`config.mk`:
```
export PLATFORM = asap7
export DESIGN_NAME = uart_irq_ctrl_flat
export DESIGN_NICKNAME = d
export VERILOG_FILES = /design/src/rtl/uart_irq_ctrl_if.sv /design/src/rtl/uart_irq_ctrl.sv /design/src/flat_wrapper.sv
export SDC_FILE = /design/constraint.sdc
export NUM_CORES = 1
export LEC_CHECK = 0
export ABC_AREA = 0
export BUFFER_PORTS_ARGS = -buffer_cell BUFx4_ASAP7_75t_R
export CAP_MARGIN = 15
export CORE_MARGIN = 1
export CORE_UTILIZATION = 63
export CORNER = WC
export CTS_CLUSTER_SIZE = 8
export DETAILED_ROUTE_END_ITERATION = 7
export PLACE_DENSITY = 0.87
export SYNTH_ARGS = -nofsm -noshare
export SYNTH_HDL_FRONTEND = slang
export SYNTH_SLANG_ARGS = --single-unit
```
`constraint.sdc`:
```
# times in ps, capacitances in fF
create_clock -name clk -period 1110 [get_ports clk]
set_input_delay 166.5 -clock clk [delete_from_list [all_inputs] [get_ports clk]]
set_output_delay 166.5 -clock clk [all_outputs]
set_load 2 [all_outputs]
```
`src/rtl/uart_irq_ctrl_if.sv`:
```
`default_nettype none
// +--------------------------------------------------------------------------+
// | Module      : uart_irq_ctrl_if                                           |
// | Description : Bus bundle between the UART receiver, the MIPS CPU and     |
// |               uart_irq_ctrl. Carries the receive strobe, the interrupt/  |
// |               ack handshake and the LED write path.                      |
// | Signals     : rx_valid, rx_byte               uart -> ctrl               |
// |               int0, uart_read_byte            ctrl -> cpu                |
// |               uart_read_end                   cpu  -> ctrl (level ack)   |
// |               leds_write, leds_write_byte     cpu  -> ctrl               |
// |               leds                            ctrl -> board              |
// | Modports    : slave  = uart_irq_ctrl side                                |
// |               master = uart/cpu side (drives the inputs of the ctrl)     |
// | Revision    : 1.0  initial release                                       |
// +--------------------------------------------------------------------------+
interface uart_irq_ctrl_if;
  logic       rx_valid;
  logic [7:0] rx_byte;
  logic       int0;
  logic [7:0] uart_read_byte;
  logic       uart_read_end;
  logic       leds_write;
  logic [7:0] leds_write_byte;
  logic [7:0] leds;

  modport slave (
    input  rx_valid, rx_byte, uart_read_end, leds_write, leds_write_byte,
    output int0, uart_read_byte, leds
  );

  modport master (
    output rx_valid, rx_byte, uart_read_end, leds_write, leds_write_byte,
    input  int0, uart_read_byte, leds
  );
endinterface
`default_nettype wire

```
`src/rtl/uart_irq_ctrl.sv`:
```
`default_nettype none
// +--------------------------------------------------------------------------+
// | Module      : uart_irq_ctrl                                              |
// | Description : Queues received UART bytes in a small FIFO and hands them  |
// |               to the CPU one at a time through int0 and the              |
// |               uart_read_end acknowledge. Flags dropped bytes (sticky     |
// |               overrun) and holds the CPU-written LED register.           |
// | Ports       : clk, rst       clock, synchronous active-high reset        |
// |               bus (slave)    rx strobe/byte, int0, uart_read_byte,       |
// |                              uart_read_end, LED write path, leds         |
// |               fifo_level     number of entries held                      |
// |               overrun        sticky: a byte was dropped                  |
// |               ovr_count      dropped-byte count, saturating at 8'hFF     |
// |                              (present only with UART_OVR_CNT_EN)         |
// | Parameters  : FIFO_DEPTH (power of 2, >= 2), LED_RESET                   |
// | Macro       : UART_OVR_CNT_EN enables the ovr_count port and counter     |
// | Revision    : 1.0  initial release                                       |
// +--------------------------------------------------------------------------+
module uart_irq_ctrl #(
  parameter int         FIFO_DEPTH = 4,
  parameter logic [7:0] LED_RESET  = 8'h00
) (
  input  wire                              clk,
  input  wire                              rst,
  uart_irq_ctrl_if.slave                   bus,
  output logic [$clog2(FIFO_DEPTH):0]      fifo_level,
  output logic                             overrun
`ifdef UART_OVR_CNT_EN
  ,
  output logic [7:0]                       ovr_count
`endif
);

  localparam int PTR_W = $clog2(FIFO_DEPTH);
  localparam int LVL_W = PTR_W + 1;

  typedef enum logic [1:0] {
    S_IDLE = 2'd0,
    S_IRQ  = 2'd1,
    S_ACK  = 2'd2
  } state_t;

  state_t             state_q, state_d;
  logic [PTR_W-1:0]   wr_ptr_q, wr_ptr_d;
  logic [PTR_W-1:0]   rd_ptr_q, rd_ptr_d;
  logic [LVL_W-1:0]   level_q, level_d;
  logic [7:0]         mem_q [FIFO_DEPTH];
  logic [7:0]         mem_d [FIFO_DEPTH];
  logic               end_q, end_d;
  logic               int0_q, int0_d;
  logic [7:0]         rbyte_q, rbyte_d;
  logic [7:0]         leds_q, leds_d;
  logic               ovr_q, ovr_d;
  logic [7:0]         ovr_cnt_q, ovr_cnt_d;

  logic w_ack_rise;
  logic w_full;
  logic w_push;
  logic w_pop;
  logic w_drop;

  always_comb begin
    state_d   = state_q;
    wr_ptr_d  = wr_ptr_q;
    rd_ptr_d  = rd_ptr_q;
    level_d   = level_q;
    mem_d     = mem_q;
    end_d     = bus.uart_read_end;
    leds_d    = leds_q;
    ovr_d     = ovr_q;
    ovr_cnt_d = ovr_cnt_q;

    w_ack_rise = bus.uart_read_end & ~end_q;
    w_full     = (level_q == LVL_W'(FIFO_DEPTH));
    // Only the IRQ state consumes an ack; edges seen in IDLE/ACK are ignored,
    // so a held-high ack pops exactly once.
    w_pop      = (state_q == S_IRQ) && w_ack_rise && (level_q != '0);
    // A pop on the same edge frees the slot the incoming byte needs.
    w_push     = bus.rx_valid && (!w_full || w_pop);
    w_drop     = bus.rx_valid && w_full && !w_pop;

    if (w_push) begin
      mem_d[wr_ptr_q] = bus.rx_byte;
      wr_ptr_d        = wr_ptr_q + PTR_W'(1);
    end
    if (w_pop) begin
      rd_ptr_d = rd_ptr_q + PTR_W'(1);
    end
    case ({w_push, w_pop})
      2'b10:   level_d = level_q + LVL_W'(1);
      2'b01:   level_d = level_q - LVL_W'(1);
      default: level_d = level_q;
    endcase

    if (w_drop) begin
      ovr_d = 1'b1;
      if (ovr_cnt_q != 8'hFF) begin
        ovr_cnt_d = ovr_cnt_q + 8'd1;
      end
    end

    case (state_q)
      S_IDLE:  if (level_q != '0) state_d = S_IRQ;
      S_IRQ:   if (w_pop)         state_d = S_ACK;
      S_ACK:   if (!bus.uart_read_end) state_d = S_IDLE;
      default: state_d = S_IDLE;
    endcase

    // Outputs are registered, so they are derived from the next state.
    int0_d  = (state_d == S_IRQ);
    rbyte_d = (level_d == '0) ? 8'h00 : mem_d[rd_ptr_d];

    if (bus.leds_write) begin
      leds_d = bus.leds_write_byte;
    end
  end

  always_ff @(posedge clk) begin
    if (rst) begin
      state_q   <= S_IDLE;
      wr_ptr_q  <= '0;
      rd_ptr_q  <= '0;
      level_q   <= '0;
      end_q     <= 1'b0;
      int0_q    <= 1'b0;
      rbyte_q   <= 8'h00;
      leds_q    <= LED_RESET;
      ovr_q     <= 1'b0;
      ovr_cnt_q <= 8'h00;
    end else begin
      state_q   <= state_d;
      wr_ptr_q  <= wr_ptr_d;
      rd_ptr_q  <= rd_ptr_d;
      level_q   <= level_d;
      end_q     <= end_d;
      int0_q    <= int0_d;
      rbyte_q   <= rbyte_d;
      leds_q    <= leds_d;
      ovr_q     <= ovr_d;
      ovr_cnt_q <= ovr_cnt_d;
    end
  end

  // Storage needs no reset: the level counter decides what is valid.
  always_ff @(posedge clk) begin
    mem_q <= mem_d;
  end

  assign bus.int0           = int0_q;
  assign bus.uart_read_byte = rbyte_q;
  assign bus.leds           = leds_q;
  assign fifo_level         = level_q;
  assign overrun            = ovr_q;
`ifdef UART_OVR_CNT_EN
  assign ovr_count          = ovr_cnt_q;
`else
  logic w_unused_ovr_cnt;
  assign w_unused_ovr_cnt = ^ovr_cnt_q;
`endif

endmodule
`default_nettype wire
```
`src/flat_wrapper.sv`:
```
// flat-port wrapper written by rule: the top's interface ports become plain ports
module uart_irq_ctrl_flat 
#(
  parameter int         FIFO_DEPTH = 4,
  parameter logic [7:0] LED_RESET  = 8'h00
)
  (clk, rst, fifo_level, overrun, bus_rx_valid, bus_rx_byte, bus_uart_read_end, bus_leds_write, bus_leds_write_byte, bus_int0, bus_uart_read_byte, bus_leds);
  uart_irq_ctrl_if bus_i ();
  input  wire clk;
  input  wire rst;
  output logic [$clog2(FIFO_DEPTH):0] fifo_level;
  output logic overrun;
  input wire logic [$bits(bus_i.rx_valid)-1:0] bus_rx_valid;
  input wire logic [$bits(bus_i.rx_byte)-1:0] bus_rx_byte;
  input wire logic [$bits(bus_i.uart_read_end)-1:0] bus_uart_read_end;
  input wire logic [$bits(bus_i.leds_write)-1:0] bus_leds_write;
  input wire logic [$bits(bus_i.leds_write_byte)-1:0] bus_leds_write_byte;
  output wire logic [$bits(bus_i.int0)-1:0] bus_int0;
  output wire logic [$bits(bus_i.uart_read_byte)-1:0] bus_uart_read_byte;
  output wire logic [$bits(bus_i.leds)-1:0] bus_leds;
  assign bus_i.rx_valid = bus_rx_valid;
  assign bus_i.rx_byte = bus_rx_byte;
  assign bus_i.uart_read_end = bus_uart_read_end;
  assign bus_i.leds_write = bus_leds_write;
  assign bus_i.leds_write_byte = bus_leds_write_byte;
  assign bus_int0 = bus_i.int0;
  assign bus_uart_read_byte = bus_i.uart_read_byte;
  assign bus_leds = bus_i.leds;
  uart_irq_ctrl #(.FIFO_DEPTH(FIFO_DEPTH), .LED_RESET(LED_RESET)) u_core (.clk(clk), .rst(rst), .bus(bus_i), .fifo_level(fifo_level), .overrun(overrun));
endmodule
```
==> flow_summary.json <==
{
  "tns_ps": 0,
  "htreeDepth": 3,
  "synthCells": 324,
  "cts_hold_buf": 0,
  "cts_resized": 0,
  "syn_area_sq_um": 43.8,
  "async_reset_ff_share_pct": 0,
  "grt_pass1_vias": 2728,
  "dieArea_sq_um": 107,
  "io-pin-count": 42,
  "ys_seq_elements": 59,
  "fmax_mhz": 1900,
  "yosysWarnings": 1,
  "drt_iter0_markers": 56,
  "num_rows": 30,
  "grt_max_degree": 23,
  "crit_path_start_kind": "flop",
  "synth.area.top_cells": "DFFHQNx1, OA211x2, NAND2x1",
  "diodes": 0,
  "m4_length_um": 78,
  "drtPass1Iterations": 4,
  "netlist_top_cells_count": "DFFHQNx1, INVx1, OA211x2",
  "hpwl_um": 497,
  "cts_buffer_depth": 2,
  "period_share_pct": 47.4,
  "power_density_nw_per_um2": 2960,
  "clock_sinks": 59,
  "final_util_pct": 72.8,
  "synth_nets": 345,
  "critPathKind": "flop to flop",
  "overflow": 0,
  "vias": 2844,
  "cts-root-buf": "BUFx2",
  "dr_wl_m3_um": 357,
  "clkLatencyLatePin_ps": 92,
  "rsz0062_at_grt": "false",
  "core_area_sq_um": 66.9,
  "cts.clk_slew.worst_paths_ps": 47,
  "layout_setup_ws_ps": 584,
  "routed_wirelength_um": 721,
  "ir_worst_vdd_uv": 757,
  "area_delta_synth_final_pct": 11.4,
  "vias_per_cell": 6.95,
  "port-buffer-count": 41,
  "synthFlopType": "DFFHQNx1",
  "dp_slack_ps": 500,
  "crit_path_end_kind": "flop",
  "syn_area_per_cell_sq_um": 0.135,
  "drt-wirelength-per-cell_um": 1.76,
  "fin_skew_ps": 7.93,
  "synth_cell_types": 38,
  "final_cell_area_sq_um": 48.7,
  "maxSlewHeadroom_pct": 14.2,
  "status": "finished, final reports clean",
  "fillers": 336,
  "fp.dieH_um": 10.3,
  "slew_viol_final": 0,
  "hold_class": "flop to flop",
  "crit_required_ps": 1180,
  "place_area_sq_um": 46.8,
  "yosys.area.top_type": "DFFHQNx1",
  "drc": 0,
  "die_x_um": 10.3,
  "grt_pass1_wl_mm": 1.20,
  "max_slew.worst_pin.slew_ps": 275,
  "ant_nets": 0,
  "start_util_pct": 65.4,
  "cap_violations": 0,
  "finalSetupViolCount": 0,
  "track_usage_pct": 8.55,
  "wl_m2_um": 263,
  "layout.nets": 365,
  "netlist.area_leader.share_pct": 39.3,
  "crit_fanout": 14,
  "post-synth-top-count-cell": "DFFHQNx1",
  "cp_data_arrival_time_ps": 596,
  "globalplace.congestion": 0.536,
  "ys_seq_area_share_pct": 39.3,
  "p_leak_nw": 591,
  "drive_gt1_share_pct": 41.8,
  "cts_buffers": 9,
  "timing.final.hold_violations": 0,
  "fin_crit_ps": 526,
  "postCtsSetupBuffers": 0,
  "cts_tree": "done"
}
[placed cells by master (no fill, tap or decap), types with 4 or more instances in the layout]
cell,synthesis,layout
OR4x1,4,4
DFFHQNx1,59,59
OR3x1,4,4
NAND2x1,24,24
OA21x2,16,16
AOI22x1,8,8
OA211x2,25,25
AOI21x1,11,11
OR2x2,8,8
BUFx2,15,10
AO32x1,6,6
AND2x2,19,19
BUFx4,0,41
INVx1,45,45
AO211x2,7,7
AOI221x1,6,6
AND3x1,11,11
AO21x1,8,8
[area by class of cell]
| type | instances | area, sq um | area share, % |
|---|---|---|---|
| Sequential cell | 59 | 17.2 | 35.3 |
| Clock buffer | 15 | 1.90 | 3.89 |
| Inverter | 46 | 2.04 | 4.19 |
| Multi-Input combinational cell | 187 | 21.6 | 44.3 |
| Tap cell | 60 | 1.75 | 3.59 |
| Timing Repair Buffer | 41 | 4.18 | 8.59 |
| Clock inverter | 1 | 0.0729 | 0.150 |
[path summary, 6_finish.rpt]
kind | startpoint | to | slack, ps | cells past startpoint
setup / recovery | u_core.bus.int0$_SDFF_PP0_ | u_core.bus.uart_read_byte[6]$_SDFF_PP0_ | 584 | 6
hold / removal | u_core.mem_q[8]$_DFF_P_ | u_core.mem_q[8]$_DFF_P_ | 74 | 1
setup reg to reg | u_core.bus.int0$_SDFF_PP0_ | u_core.bus.uart_read_byte[6]$_SDFF_PP0_ | 584 | 6
hold reg to reg | u_core.mem_q[8]$_DFF_P_ | u_core.mem_q[8]$_DFF_P_ | 74 | 1
[cells by family (layout without fill, tap and decap cells)]
logic type      after synthesis  in the layout  synth area share, %
xor+xnor                      6              6                 2.27
simple gates                 84             84                 17.6
flops                        59             59                 39.3
compound gates               97             97                 29.5
buf+inv                      78            103                 11.4
[per-stage QoR]
step                instances  total power, mW  hold slack [ps]
detailed placement        393            0.104             74.6
global placement          393            0.103             73.8
floorplan                 324           0.0995             71.6
finish                    409            0.144             73.8
global route              409            0.148             76.4
CTS                       409            0.144             74.6
[critical path: stages, from the launching register on]
cell      delay (ps)
DFFHQNx1         128
INVx3             28
AND3x1            75
OAI21x1          125
OR2x2             68
AO32x1            37
OA211x2           38
[report_power, final]
group          internal [mW]  switching, mW
clock network         0.0245         0.0180
registers             0.0654        0.00531
logic                 0.0169         0.0135
total                  0.107         0.0368
[layer usage]
metal / vias up / GRT usage (%) / share of wire [%]
M1: 1151 / - / -
M2: 1513 / 18.6 / 36
M3: 157 / 16.6 / 50
M4: 23 / 3.71 / 11
M5: 0 / 2.76 / 3.1
M6: 0 / 0 / 0
M7: - / 0 / 0
[flip-flops by register name, summed over array words and instances, names as in the netlist]
signal	flops
u_core.end_q	1
u_core.bus.int0	1
u_core.mem_q	32
u_core.bus.leds	8
u_core.overrun	1
u_core.rd_ptr_q	2
u_core.bus.uart_read_byte	8
u_core.fifo_level	3
u_core.state_q	1
u_core.wr_ptr_q	2
Note: power is estimated with default switching activity, not from simulation.
